$ cat config.mk
export PLATFORM = ihp-sg13g2
export DESIGN_NAME = muldiv_unit
export DESIGN_NICKNAME = d
export VERILOG_FILES = /design/src/rtl/muldiv_unit.sv
export SDC_FILE = /design/constraint.sdc
export NUM_CORES = 1
export LEC_CHECK = 0
export ABC_CLOCK_PERIOD_IN_PS = 7530
export BUFFER_PORTS_ARGS = -buffer_cell sg13g2_buf_2
export CAP_MARGIN = 25
export CELL_PAD_IN_SITES_DETAIL_PLACEMENT = 1
export CELL_PAD_IN_SITES_GLOBAL_PLACEMENT = 1
export CORE_MARGIN = 35
export CORE_UTILIZATION = 52
export DETAILED_ROUTE_END_ITERATION = 8
export HOLD_SLACK_MARGIN = 0.06
export PLACE_DENSITY_LB_ADDON = 0.1
export SETUP_SLACK_MARGIN = 0.1
export SYNTH_ARGS = -nofsm -noshare
export SYNTH_HDL_FRONTEND = slang
export SYNTH_SLANG_ARGS = --single-unit
$ cat constraint.sdc
create_clock -name i_clk -period 7.53 [get_ports i_clk]
set_input_delay 0.3765 -clock i_clk [delete_from_list [all_inputs] [get_ports i_clk]]
set_output_delay 0.3765 -clock i_clk [all_outputs]
set_load 0.005 [all_outputs]
$ cat src/rtl/muldiv_unit.sv
// Iterative HI/LO multiply/divide unit: one shift-add (MUL) or restoring
// shift-subtract (DIV) step per cycle, then a sign-fixup cycle before HI/LO write.
module muldiv_unit #(
    parameter int WIDTH = 32
) (
    input  logic             i_clk,
    input  logic             i_rst,
    input  logic             i_con_Start,
    input  logic [2:0]       i_con_Op,
    input  logic [WIDTH-1:0] i_data_A,
    input  logic [WIDTH-1:0] i_data_B,
    input  logic             i_con_Flush,
    output logic [WIDTH-1:0] o_data_Hi,
    output logic [WIDTH-1:0] o_data_Lo,
    output logic             o_con_Busy,
    output logic             o_con_Done
);

    localparam int CW = $clog2(WIDTH);

    localparam logic [1:0] S_IDLE = 2'd0;
    localparam logic [1:0] S_MUL  = 2'd1;
    localparam logic [1:0] S_DIV  = 2'd2;
    localparam logic [1:0] S_FIX  = 2'd3;

    localparam logic [2:0] OP_MULT  = 3'd0;
    localparam logic [2:0] OP_MULTU = 3'd1;
    localparam logic [2:0] OP_DIV   = 3'd2;
    localparam logic [2:0] OP_DIVU  = 3'd3;
    localparam logic [2:0] OP_MTHI  = 3'd4;
    localparam logic [2:0] OP_MTLO  = 3'd5;

    logic [1:0]         r_state;
    logic [CW-1:0]      r_cnt;
    logic [2*WIDTH-1:0] r_acc;
    logic [WIDTH-1:0]   r_opb;
    logic               r_neg_q;
    logic               r_neg_r;
    logic               r_dz;
    logic               r_is_div;
    logic [WIDTH-1:0]   r_hi;
    logic [WIDTH-1:0]   r_lo;
    logic               r_done;

    logic               w_signed;
    logic               w_a_neg;
    logic               w_b_neg;
    logic [WIDTH-1:0]   w_a_mag;
    logic [WIDTH-1:0]   w_b_mag;
    logic [WIDTH:0]     w_mul_sum;
    logic [2*WIDTH-1:0] w_mul_next;
    logic [WIDTH:0]     w_div_shift;
    logic [WIDTH:0]     w_div_diff;
    logic               w_div_ok;
    logic [2*WIDTH-1:0] w_div_next;
    logic [2*WIDTH-1:0] w_prod;
    logic [WIDTH-1:0]   w_quo;
    logic [WIDTH-1:0]   w_rem;
    logic [WIDTH-1:0]   w_fix_hi;
    logic [WIDTH-1:0]   w_fix_lo;
    logic               w_last;

    // Signed ops iterate on magnitudes; signs are reapplied in FIX.
    assign w_signed = (i_con_Op == OP_MULT) || (i_con_Op == OP_DIV);
    assign w_a_neg  = w_signed & i_data_A[WIDTH-1];
    assign w_b_neg  = w_signed & i_data_B[WIDTH-1];
    assign w_a_mag  = w_a_neg ? (~i_data_A + 1'b1) : i_data_A;
    assign w_b_mag  = w_b_neg ? (~i_data_B + 1'b1) : i_data_B;

    // Multiply: acc = {partial product, remaining multiplier bits}.
    assign w_mul_sum  = {1'b0, r_acc[2*WIDTH-1:WIDTH]} + (r_acc[0] ? {1'b0, r_opb} : {(WIDTH+1){1'b0}});
    assign w_mul_next = {w_mul_sum, r_acc[WIDTH-1:1]};

    // Divide: acc = {partial remainder, dividend bits shifting into quotient}.
    assign w_div_shift = r_acc[2*WIDTH-1:WIDTH-1];
    assign w_div_diff  = w_div_shift - {1'b0, r_opb};
    assign w_div_ok    = ~w_div_diff[WIDTH];
    assign w_div_next  = {(w_div_ok ? w_div_diff[WIDTH-1:0] : w_div_shift[WIDTH-1:0]),
                          r_acc[WIDTH-2:0], w_div_ok};

    assign w_prod = r_neg_q ? (~r_acc + 1'b1) : r_acc;
    assign w_quo  = r_acc[WIDTH-1:0];
    assign w_rem  = r_acc[2*WIDTH-1:WIDTH];

    // Divide by zero leaves the remainder equal to |dividend|, so only LO needs forcing.
    always_comb begin
        w_fix_hi = w_prod[2*WIDTH-1:WIDTH];
        w_fix_lo = w_prod[WIDTH-1:0];
        if (r_is_div) begin
            w_fix_hi = r_neg_r ? (~w_rem + 1'b1) : w_rem;
            w_fix_lo = r_dz ? {WIDTH{1'b1}} : (r_neg_q ? (~w_quo + 1'b1) : w_quo);
        end
    end

    assign w_last = (r_cnt == CW'(WIDTH-1));

    always_ff @(posedge i_clk or posedge i_rst) begin
        if (i_rst) begin
            r_state  <= S_IDLE;
            r_cnt    <= '0;
            r_acc    <= '0;
            r_opb    <= '0;
            r_neg_q  <= 1'b0;
            r_neg_r  <= 1'b0;
            r_dz     <= 1'b0;
            r_is_div <= 1'b0;
            r_hi     <= '0;
            r_lo     <= '0;
            r_done   <= 1'b0;
        end else begin
            r_done <= 1'b0;
            case (r_state)
                S_IDLE: begin
                    if (i_con_Start && !i_con_Flush) begin
                        case (i_con_Op)
                            OP_MULT, OP_MULTU: begin
                                r_state  <= S_MUL;
                                r_cnt    <= '0;
                                r_acc    <= {{WIDTH{1'b0}}, w_b_mag};
                                r_opb    <= w_a_mag;
                                r_neg_q  <= w_a_neg ^ w_b_neg;
                                r_neg_r  <= 1'b0;
                                r_dz     <= 1'b0;
                                r_is_div <= 1'b0;
                            end
                            OP_DIV, OP_DIVU: begin
                                r_state  <= S_DIV;
                                r_cnt    <= '0;
                                r_acc    <= {{WIDTH{1'b0}}, w_a_mag};
                                r_opb    <= w_b_mag;
                                r_neg_q  <= w_a_neg ^ w_b_neg;
                                r_neg_r  <= w_a_neg;
                                r_dz     <= (i_data_B == '0);
                                r_is_div <= 1'b1;
                            end
                            OP_MTHI: begin
                                r_hi   <= i_data_A;
                                r_done <= 1'b1;
                            end
                            OP_MTLO: begin
                                r_lo   <= i_data_A;
                                r_done <= 1'b1;
                            end
                            default: ;
                        endcase
                    end
                end
                S_MUL, S_DIV: begin
                    if (i_con_Flush) begin
                        r_state <= S_IDLE;
                    end else begin
                        r_acc <= (r_state == S_MUL) ? w_mul_next : w_div_next;
                        r_cnt <= r_cnt + 1'b1;
                        if (w_last)
                            r_state <= S_FIX;
                    end
                end
                S_FIX: begin
                    r_state <= S_IDLE;
                    if (!i_con_Flush) begin
                        r_hi   <= w_fix_hi;
                        r_lo   <= w_fix_lo;
                        r_done <= 1'b1;
                    end
                end
                default: r_state <= S_IDLE;
            endcase
        end
    end

    assign o_data_Hi  = r_hi;
    assign o_data_Lo  = r_lo;
    assign o_con_Busy = (r_state != S_IDLE);
    assign o_con_Done = r_done;

endmodule

==> run_results.csv, run 1 <==
group,metric,value,unit
cts,post_cts.repair.setup_buffers,0,
layout,commonest_cells_after_routing_fill_and_taps_aside,"317 x o21ai_1, 310 x nand2_1, 237 x buf_1",
sta,fanout_violations,1,
sta,final.period_utilization,53.61,%
critical_path,worstSetupEndpointType,"register",
cts,post_cts_hold_buffer_count,0,
floorplanning,floorplan.core_area,0.05613,sq mm
floorplanning,placementRows,62,
critical_path,required,7770,ps
floorplanning,boundaryPins,137,
place,post-dp-hpwl,71600,um
cts,clk_transition_reported_paths,30,ps
status,status,"finished with violations",
critical_path,timing.critical_path.slowest_stage_cell,"a221oi_1",
cts,ctsHtreeMaxLevel,5,
sta,max_freq,247.7,MHz
synth,simple_gate_portion_of_the_synthesized_area,24.45,%
floorplanning,chipWidth,309.8,um
drt,routed_wl,87300,um
drt,vias_per_cell,6.973,
cts,cts_sinks,172,
synth,muxShareOfSynthArea,4.188,%
critical_path,path_class,"reg2reg",
synth,synth-compound-area-share,21.85,%
cts,cts_root_buffer,"buf_8",
drt,remaining_drc_errors,0,
grt,vias_in_the_first_global_route,17290,
synth,post_synth_instance_area,0.02989,sq mm
layout,final_common_cell,"o21ai_1",
power_and_ir_drop,totalPowerFinal,4.732,mW
drt,detail_route_antenna_nets,0,
critical_path,path_common_cell,"buf_1",
synth,ys.flop_type,"dfrbpq_1",
cts,clock_tree.buffer_depth,3,
power_and_ir_drop,netSwitchingFraction,36.93,%
grt,grt.total_usage,11.33,%
critical_path,cp_num_buf_inv,3,
synth,synth-seq-area-share,28.19,%
status,failed_checks,"max-fanout violations",
drt,dr.pass1.iters,5,
sta,period_needed,4037,ps
synth,xor_and_xnor_area_share_after_synthesis,10.73,%
critical_path,critical-path-top-delay-family,"compound AO/OA/AOI/OAI gates",
power_and_ir_drop,p_int,2.983,mW
drt,wl_per_cell,35.15,um
sta,final_hold_viol_count,0,
critical_path,worstPathMaxFanout,8,
floorplanning,initial_core_util,53.25,%
drt,routed-via-count,17320,
power_and_ir_drop,ir_drop,3.885,mV
synth,avgSynthCellArea,12.67,sq um
cts,cts_repair_resize_count,0,
critical_path,rrSetupSlack,3490,ps
grt,globalRouteOverflowTotal,0,
floorplanning,fp.dieH,309.8,um
place,gp_congestion,0.5216,
layout,synthToLayoutAreaGrowth,6.276,%
synth,ys_types,35,
grt,grt_pass1_wl,128800,um
sta,grt_setup_unrepaired,"false",
floorplanning,taps,0,
sta,fin_worst_skew,8.375,ps
cts,insertion_delay,380,ps
critical_path,cpPeakStageDelay,390,ps
cts,cts_buffers,49,
layout,nNetsFinal,2545,
sta,max_slew_margin,78.03,%
layout,antenna_cells,0,
synth,synth_comb_area_leader,"simple AND/OR/NAND/NOR gates",
power_and_ir_drop,power_frac_seq,38.0,%
sta,worst-slew-pin-transition,550.8,ps
drt,drt_initial_violations,1202,
synth,synth_cells,2360,
min_path,holdCritPathClass,"in2reg",
power_and_ir_drop,power.leakage,1411,nW
cts,cts_tree,"built",
layout,final_layout_size_suffix_gt1_share,9.179,%
synth,yosysWarningCount,1,
place,numPortBuffers,136,
synth,synthesis.nets,2431,
job,total_of_max_cap_violations,0,
synth,synth_seq_cells,172,
power_and_ir_drop,combinationalPowerShare,41.5,%
grt,pin_count_of_the_biggest_net_entering_global_routing,17,
sta,setup_violators_final,0,
sta,setup_total_negative_slack,0,ps
floorplanning,die_area,0.09595,sq mm
critical_path,worst_ep_arrival_time,4280,ps
power_and_ir_drop,total_switching_power,1.748,mW
grt,grt_antenna_before_repair,0,
power_and_ir_drop,clkPwrFrac,20.5,%
power_and_ir_drop,power-per-cell-area,149.0,mW/mm^2
critical_path,crit_chain,"xor2_1, nor4_2, nand4_1, nor2_1, a22oi_1, a221oi_1, a21oi_1, nor4_2, nor3_1, o21ai_1, a21oi_2, buf_1, buf_1, buf_1, nor3_2, mux2_1, a22oi_1",
critical_path,critical_path.startpoint_type,"register",
sta,total_count_of_max_transition_violations_in_the_final_report,0,
==> per-stage QoR <==
| stage | worst slack [ps] | cell area (sq um) | cells | utilization [%] | hold slack [ps] |
|---|---|---|---|---|---|
| final | 3493 | 31770 | 2484 | 56.59 | 233.4 |
| after global placement | 3920 | 30200 | 2423 | 53.80 | 273.1 |
| after detailed placement | 3635 | 30200 | 2423 | 53.80 | 276.2 |
| after floorplan | 4022 | 29890 | 2360 | - | 269.9 |
| after CTS | 3614 | 31770 | 2484 | 56.59 | 201.4 |
| after global routing | 3296 | 31770 | 2484 | 56.59 | 205.7 |
==> path summary, 6_finish.rpt <==
check | cells past startpoint | from | to
min in group asynchronous | 2 | i_rst | o_data_Lo[31]
max in group asynchronous | 7 | i_rst | o_data_Hi[6]
max reg2reg | 17 | r_acc[42] | r_acc[36]
max | 17 | r_acc[42] | r_acc[36]
min reg2reg | 2 | o_data_Hi[4] | o_data_Hi[4]
min | 2 | i_con_Flush | o_con_Done
==> cells in the mapped netlist, types with 25 or more instances <==
cell	count	area, sq um
o21ai_1	317	2876
nand2_1	310	2250
buf_1	257	1865
dfrbpq_1	172	8426
nor2_1	166	1205
a21oi_1	162	1470
xnor2_1	161	2337
inv_1	95	517.1
mux2_1	69	1252
nor3_1	66	598.8
a22oi_1	60	650.9
xor2_1	60	870.9
a221oi_1	59	856.4
a21o_1	50	635.0
nand2b_1	46	417.3
nand3_1	39	353.8
and2_1	36	326.6
nor2b_1	33	299.4
nor4_1	28	304.8
or2_1	27	244.9
nor3_2	26	424.6
buf_2	25	226.8
==> layer usage <==
layer | share of wire, % | wire length [um] | GRT usage (%)
Metal4 | 4.8 | 4177 | 0.4580
Metal3 | 44 | 38530 | 18.10
Metal2 | 51 | 44320 | 27.70
Metal5 | 0.31 | 269 | 0.04209
==> state kept, by name, summed over array words and instances, names as in the netlist <==
signal      cells
r_acc          64
r_opb          32
r_state         2
o_con_Done      1
r_dz            1
o_data_Lo      32
r_neg_r         1
r_is_div        1
r_cnt           5
o_data_Hi      32
r_neg_q         1
==> power groups by stage <==
stage                     Sequential, mW  Combinational [mW]  Clock (mW)
after global routing                1.82                2.15        1.01
after CTS                           1.79                1.94       0.970
after global placement              1.79                1.87           0
after detailed placement            1.80                1.93           0
final                               1.80                1.96       0.970
after floorplan                     1.65                1.63           0
==> cells by family after synthesis <==
kind of cell / count (synthesis)
simple gates: 842
compound gates: 651
mux: 69
xor+xnor: 221
flops: 172
buf+inv: 405
==> final cells by class <==
class	count	area [sq um]
clock buffer	49	1504
clock inverter	12	65.32
inverter	95	517.1
multi-input combinational	1783	18300
timing repair buffer	373	2954
fill	4124	24370
sequential	172	8426
Note: power is estimated with default switching activity, not from simulation.
==> inputs of run 2 (changes only) <==
- ABC_CLOCK_PERIOD_IN_PS: 7530 -> 4100
- CORE_UTILIZATION: 52 -> 48
- clock period: 7.53 -> 4.1 ns (I/O delays scaled with it)
==> run 2 against run 1 <==
Compared with the run above:
- the run still ends with max-fanout violations unresolved
- setup slack lost 3000 ps
- clock-buffer cell count is the same
- power up 84%
- hold slack lost 140 ps
- via count fell by 0.77%
- clock power up 84%
- highest routed layer unchanged
==> run_results.csv, run 2 (synthesis results as in run 1) <==
group,metric,value,unit
floorplanning,chipWidth,319.6,um
min_path,timing.hold.worst_endpoint,"o_con_Done",
critical_path,path_class,"reg2reg",
cts,cts_sinks,172,
critical_path,r2r_cells,16,
power_and_ir_drop,power.leakage,1739,nW
cts,cts_root_buffer,"buf_8",
critical_path,rr_endpoint,"r_acc[39]",
layout,sequential_cell_area,0.008426,sq mm
power_and_ir_drop,totalPowerFinal,8.697,mW
sta,max_slew_margin,74.19,%
cts,cts_tree,"built",
sta,fanout_violations,1,
grt,grt_antenna_before_repair,1,
drt,dr.pass1.iters,5,
power_and_ir_drop,ir_drop,6.730,mV
drt,remaining_drc_errors,0,
min_path,holdCritPathClass,"in2reg",
floorplanning,floorplan.core_area,0.06121,sq mm
place,dp_slack,600.2,ps
drt,wl_per_cell,35.42,um
layout,synthToLayoutAreaGrowth,6.671,%
layout,commonest_cells_after_routing_fill_and_taps_aside,"317 x o21ai_1, 310 x nand2_1, 233 x buf_1",
status,failed_checks,"max-fanout violations",
drt,vias_per_cell,6.903,
critical_path,worst_ep_arrival_time,3860,ps
layout,filler_cell_count,4480,
sta,setup_total_negative_slack,0,ps
drt,detail_route_antenna_nets,0,
sta,grt_setup_unrepaired,"false",
sta,final.period_utilization,88.01,%
cts,clock_tree.buffer_depth,3,
place,gp_congestion,0.5303,
cts,cts_repair_resize_count,0,
min_path,hold_path_startpoint,"i_con_Flush",
layout,register_with_the_highest_flop_count,"r_acc",
critical_path,worstPathMaxFanout,8,
grt,vias_in_the_first_global_route,17350,
drt,drt_initial_violations,1032,
sta,max_freq,277.1,MHz
place,numPortBuffers,136,
critical_path,required,4350,ps
grt,pin_count_of_the_biggest_net_entering_global_routing,17,
layout,antenna_cells,0,
floorplanning,taps,0,
grt,grt.total_usage,11.01,%
floorplanning,boundaryPins,137,
cts,insertion_delay,380,ps
status,status,"finished with violations",
layout,post_route_utilization,52.09,%
layout,nNetsFinal,2551,
cts,ctsHtreeMaxLevel,5,
min_path,min_path_cells,2,
sta,final_hold_viol_count,0,
critical_path,worstSetupEndpointType,"register",
critical_path,critical_path.startpoint_type,"register",
grt,globalRouteOverflowTotal,0,
power_and_ir_drop,power-per-cell-area,272.8,mW/mm^2
layout,largest_reg_flops,64,
grt,grt_pass1_wl,131600,um
sta,finalHoldWorstSlack,89.68,ps
layout,final_common_cell,"o21ai_1",
floorplanning,initial_core_util,48.84,%
place,post-dp-hpwl,72580,um
sta,period_needed,3608,ps
sta,setup_violators_final,0,
layout,area_used_by_multi_input_combinational_logic,0.01830,sq mm
drt,routed_wl,88210,um
layout,final_layout_size_suffix_gt1_share,9.277,%
job,total_of_max_cap_violations,0,
layout,stdcell_count,2490,
floorplanning,die_area,0.1021,sq mm
sta,fin_worst_skew,9.537,ps
place,numPlacedInstances,2422,
place,instance_area_at_placement,0.03020,sq mm
layout,layout.cell_area.non_filler,0.03189,sq mm
floorplanning,placementRows,65,
sta,worst_slack,491.8,ps
cts,clk_transition_reported_paths,30,ps
critical_path,timing.rr.start,"r_acc[47]",
critical_path,rrSetupSlack,490,ps
drt,routed-via-count,17190,
sta,total_count_of_max_transition_violations_in_the_final_report,0,
floorplanning,fp.dieH,319.6,um
cts,cts_buffers,49,
sta,worst-slew-pin-transition,647.1,ps
[run 2: changes by cell type in the layout (fill, tap and decap cells not counted), sizes merged]
cell	change
buf	-1
dlygate4sd3	+7
[run 2: final cells by class]
type	instances	share of cell area [%]
repair buffers	379	9.634
multi-input cells	1783	57.40
clock inverters	12	0.2048
clock buffers	49	4.717
inverters	95	1.622
flip-flops and latches	172	26.43
[run 2: critical path: stages, from the launching register on]
cell      delay [ps]
dfrbpq_1         250
buf_1            210
nor2b_1          130
o21ai_1          140
a21oi_1           90
o21ai_1          230
nor3_1           110
a221oi_1         360
a21oi_1          350
nor4_2           240
nor3_1            80
o21ai_1          290
a21oi_2          300
buf_1            280
nor3_2           140
mux2_1           190
a22oi_1           80
[run 2: how the worst max path moves through the flow]
| stage | startpoint | to | slack, ps | cells after the start |
|---|---|---|---|---|
| 2_1_floorplan | i_rst | o_con_Done | 760 | 1 |
| 3_3_place_gp | r_opb[5] | r_acc[40] | 780 | 16 |
| 3_5_place_dp | r_opb[5] | r_acc[39] | 600 | 16 |
| 4_1_cts | r_opb[5] | r_acc[39] | 590 | 16 |
| 5_1_grt | r_opb[5] | r_acc[39] | 260 | 16 |
| 6_report | r_acc[47] | r_acc[39] | 490 | 16 |
[run 2: report_power, final]
group / total [mW] / internal, mW / switching (mW)
Clock: 1.78 / 1.17 / 0.613
Sequential: 3.31 / 2.91 / 0.399
Combinational: 3.60 / 1.40 / 2.20
[run 2: timing repair]
| action | 4_1_cts | 5_1_grt |
|---|---|---|
| setup buffers | 0 | 0 |
| hold endpoints to repair | 6 | 1 |
| hold buffers | 6 | 1 |
[run 2: routing by layer]
metal	global-route usage, %	wire, um
Metal2	27.25	45190
Metal3	17.47	39000
Metal4	0.2834	3961
Metal5	0	54
==> inputs of run 3 (changes only) <==
- CORE_UTILIZATION: 48 -> 35
==> run 3 against run 2 <==
Compared with the run above:
- the flow still finishes with violations (max-fanout violations)
- clock-buffer cell count unchanged
- sequential share of layout area down 0.59 points
- utilization fell by 13 points
- sequential power about the same
- clock skew increased by 4.7 ps
- final area grew 2.3%
- setup slack better by 18 ps
- routed wire length rose by 3.9%
- critical path type unchanged
==> run_results.csv, run 3 (synthesis results as in run 1) <==
group,metric,value,unit
sta,setup_violators_final,0,
critical_path,timing.rr.start,"r_opb[5]",
sta,grt_setup_unrepaired,"false",
cts,cts_tree,"built",
sta,fin_worst_skew,14.25,ps
grt,pin_count_of_the_biggest_net_entering_global_routing,17,
place,post-dp-hpwl,76960,um
cts,cts_buffers,49,
floorplanning,boundaryPins,137,
cts,cts_sinks,172,
floorplanning,fp.dieH,362.2,um
min_path,hold_path_startpoint,"i_data_A[15]",
layout,antenna_cells,0,
cts,insertion_delay,310,ps
cts,clk_transition_reported_paths,20,ps
critical_path,worstSetupEndpointType,"register",
status,status,"finished with violations",
layout,stdcell_count,2497,
sta,fanout_violations,1,
sta,final_hold_viol_count,0,
layout,area_used_by_multi_input_combinational_logic,0.01830,sq mm
drt,remaining_drc_errors,0,
power_and_ir_drop,ir_drop,9.705,mV
grt,globalRouteOverflowTotal,0,
critical_path,rr_endpoint,"r_acc[36]",
drt,detail_route_antenna_nets,0,
critical_path,path_class,"reg2reg",
critical_path,required,4270,ps
sta,period_needed,3590,ps
layout,final_common_cell,"o21ai_1",
power_and_ir_drop,power.leakage,3138,nW
cts,cts_root_buffer,"buf_16",
critical_path,rrSetupSlack,510,ps
layout,post_route_utilization,38.90,%
floorplanning,floorplan.core_area,0.08384,sq mm
cts,clock_tree.buffer_depth,3,
drt,vias_per_cell,6.589,
job,total_of_max_cap_violations,0,
grt,grt_pass1_wl,133800,um
drt,drt_initial_violations,714,
drt,routed_wl,91670,um
status,failed_checks,"max-fanout violations",
layout,register_with_the_highest_flop_count,"r_acc",
grt,vias_in_the_first_global_route,17640,
drt,wl_per_cell,36.71,um
layout,sequential_cell_area,0.008426,sq mm
layout,final_layout_size_suffix_gt1_share,9.211,%
grt,grt_antenna_before_repair,0,
drt,dr.pass1.iters,4,
cts,ctsHtreeMaxLevel,5,
sta,finalHoldWorstSlack,147.2,ps
min_path,holdCritPathClass,"in2reg",
floorplanning,die_area,0.1312,sq mm
sta,worst-slew-pin-transition,447.5,ps
place,numPortBuffers,136,
layout,nNetsFinal,2558,
critical_path,worstPathMaxFanout,8,
floorplanning,taps,0,
drt,routed-via-count,16450,
sta,max_slew_margin,82.15,%
critical_path,worst_ep_arrival_time,3760,ps
critical_path,r2r_cells,16,
sta,max_freq,278.6,MHz
min_path,timing.hold.worst_endpoint,"o_data_Hi[15]",
sta,setup_total_negative_slack,0,ps
place,gp_congestion,0.5324,
layout,filler_cell_count,6198,
min_path,min_path_cells,3,
critical_path,critical_path.startpoint_type,"register",
layout,commonest_cells_after_routing_fill_and_taps_aside,"317 x o21ai_1, 310 x nand2_1, 245 x buf_1",
layout,largest_reg_flops,64,
floorplanning,chipWidth,362.2,um
grt,grt.total_usage,8.881,%
layout,synthToLayoutAreaGrowth,9.099,%
sta,total_count_of_max_transition_violations_in_the_final_report,0,
floorplanning,placementRows,76,
sta,final.period_utilization,87.56,%
floorplanning,initial_core_util,35.65,%
power_and_ir_drop,power-per-cell-area,287.3,mW/mm^2
place,numPlacedInstances,2433,
==> run 3: changes by cell type in the layout (fill, tap and decap cells not counted) <==
| cell | previous run | this run |
|---|---|---|
| buf_16 | 16 | 49 |
| buf_8 | 33 | 0 |
| buf_1 | 233 | 245 |
| dlygate4sd3_1 | 7 | 3 |
| buf_4 | 1 | 0 |
==> run 3: per-stage QoR <==
step,cell area [sq um],power (mW),worst slack [ps]
after floorplan,29890,6.032,763.9
after global placement,30280,6.853,684.7
after detailed placement,30280,6.911,576.8
after CTS,32610,9.403,558.5
after global routing,32610,9.931,281.2
final,32610,9.370,510.2
==> run 3: per-layer routing <==
metal	routed length (um)	part of all wire, %	track usage, %	vias up
Metal5	34	0.037	0	-
Metal4	1658	1.8	0.02212	4
Metal3	47470	52	16.69	245
Metal2	42510	46	18.94	7847
Metal1	-	-	-	8357
==> run 3: report_power, final <==
group | switching (mW) | internal [mW] | total (mW)
combinational | 2.19 | 1.41 | 3.60
sequential | 0.391 | 2.92 | 3.31
clock | 0.718 | 1.74 | 2.46
total | 3.30 | 6.07 | 9.37
==> run 3: how the worst max path moves through the flow <==
| stage | start | to | slack [ps] | cells past startpoint |
|---|---|---|---|---|
| final | r_opb[5] | r_acc[36] | 510 | 16 |
| after detailed placement | r_opb[5] | r_acc[36] | 580 | 16 |
| after global routing | r_opb[5] | r_acc[35] | 280 | 16 |
| after floorplan | i_rst | o_con_Done | 760 | 1 |
| after CTS | r_opb[5] | r_acc[39] | 560 | 16 |
| after global placement | r_opb[5] | r_acc[39] | 680 | 16 |
==> run 3: cell type report <==
type	instances	share of cell area, %
clock inverters	12	0.2003
clock buffers	49	6.815
inverters	95	1.586
multi-input cells	1783	56.12
flip-flops and latches	172	25.84
repair buffers	386	9.441
==> run 3: critical path, stage by stage, from the launching register on <==
cell	delay, ps
dfrbpq_1	180
buf_1	160
nand2b_1	140
a221oi_1	230
nand4_1	230
nor2_1	120
a22oi_1	90
a221oi_1	360
a21oi_1	360
nor4_2	240
nor3_1	90
o21ai_1	280
a21oi_2	310
buf_1	270
nor3_2	130
mux2_1	180
a22oi_1	70
==> run 3: timing repair <==
action | CTS | global route
hold endpoints to repair | 3 | 0
setup buffers | 0 | 0
hold buffers | 3 | 0
gates resized for setup | 0 | 0
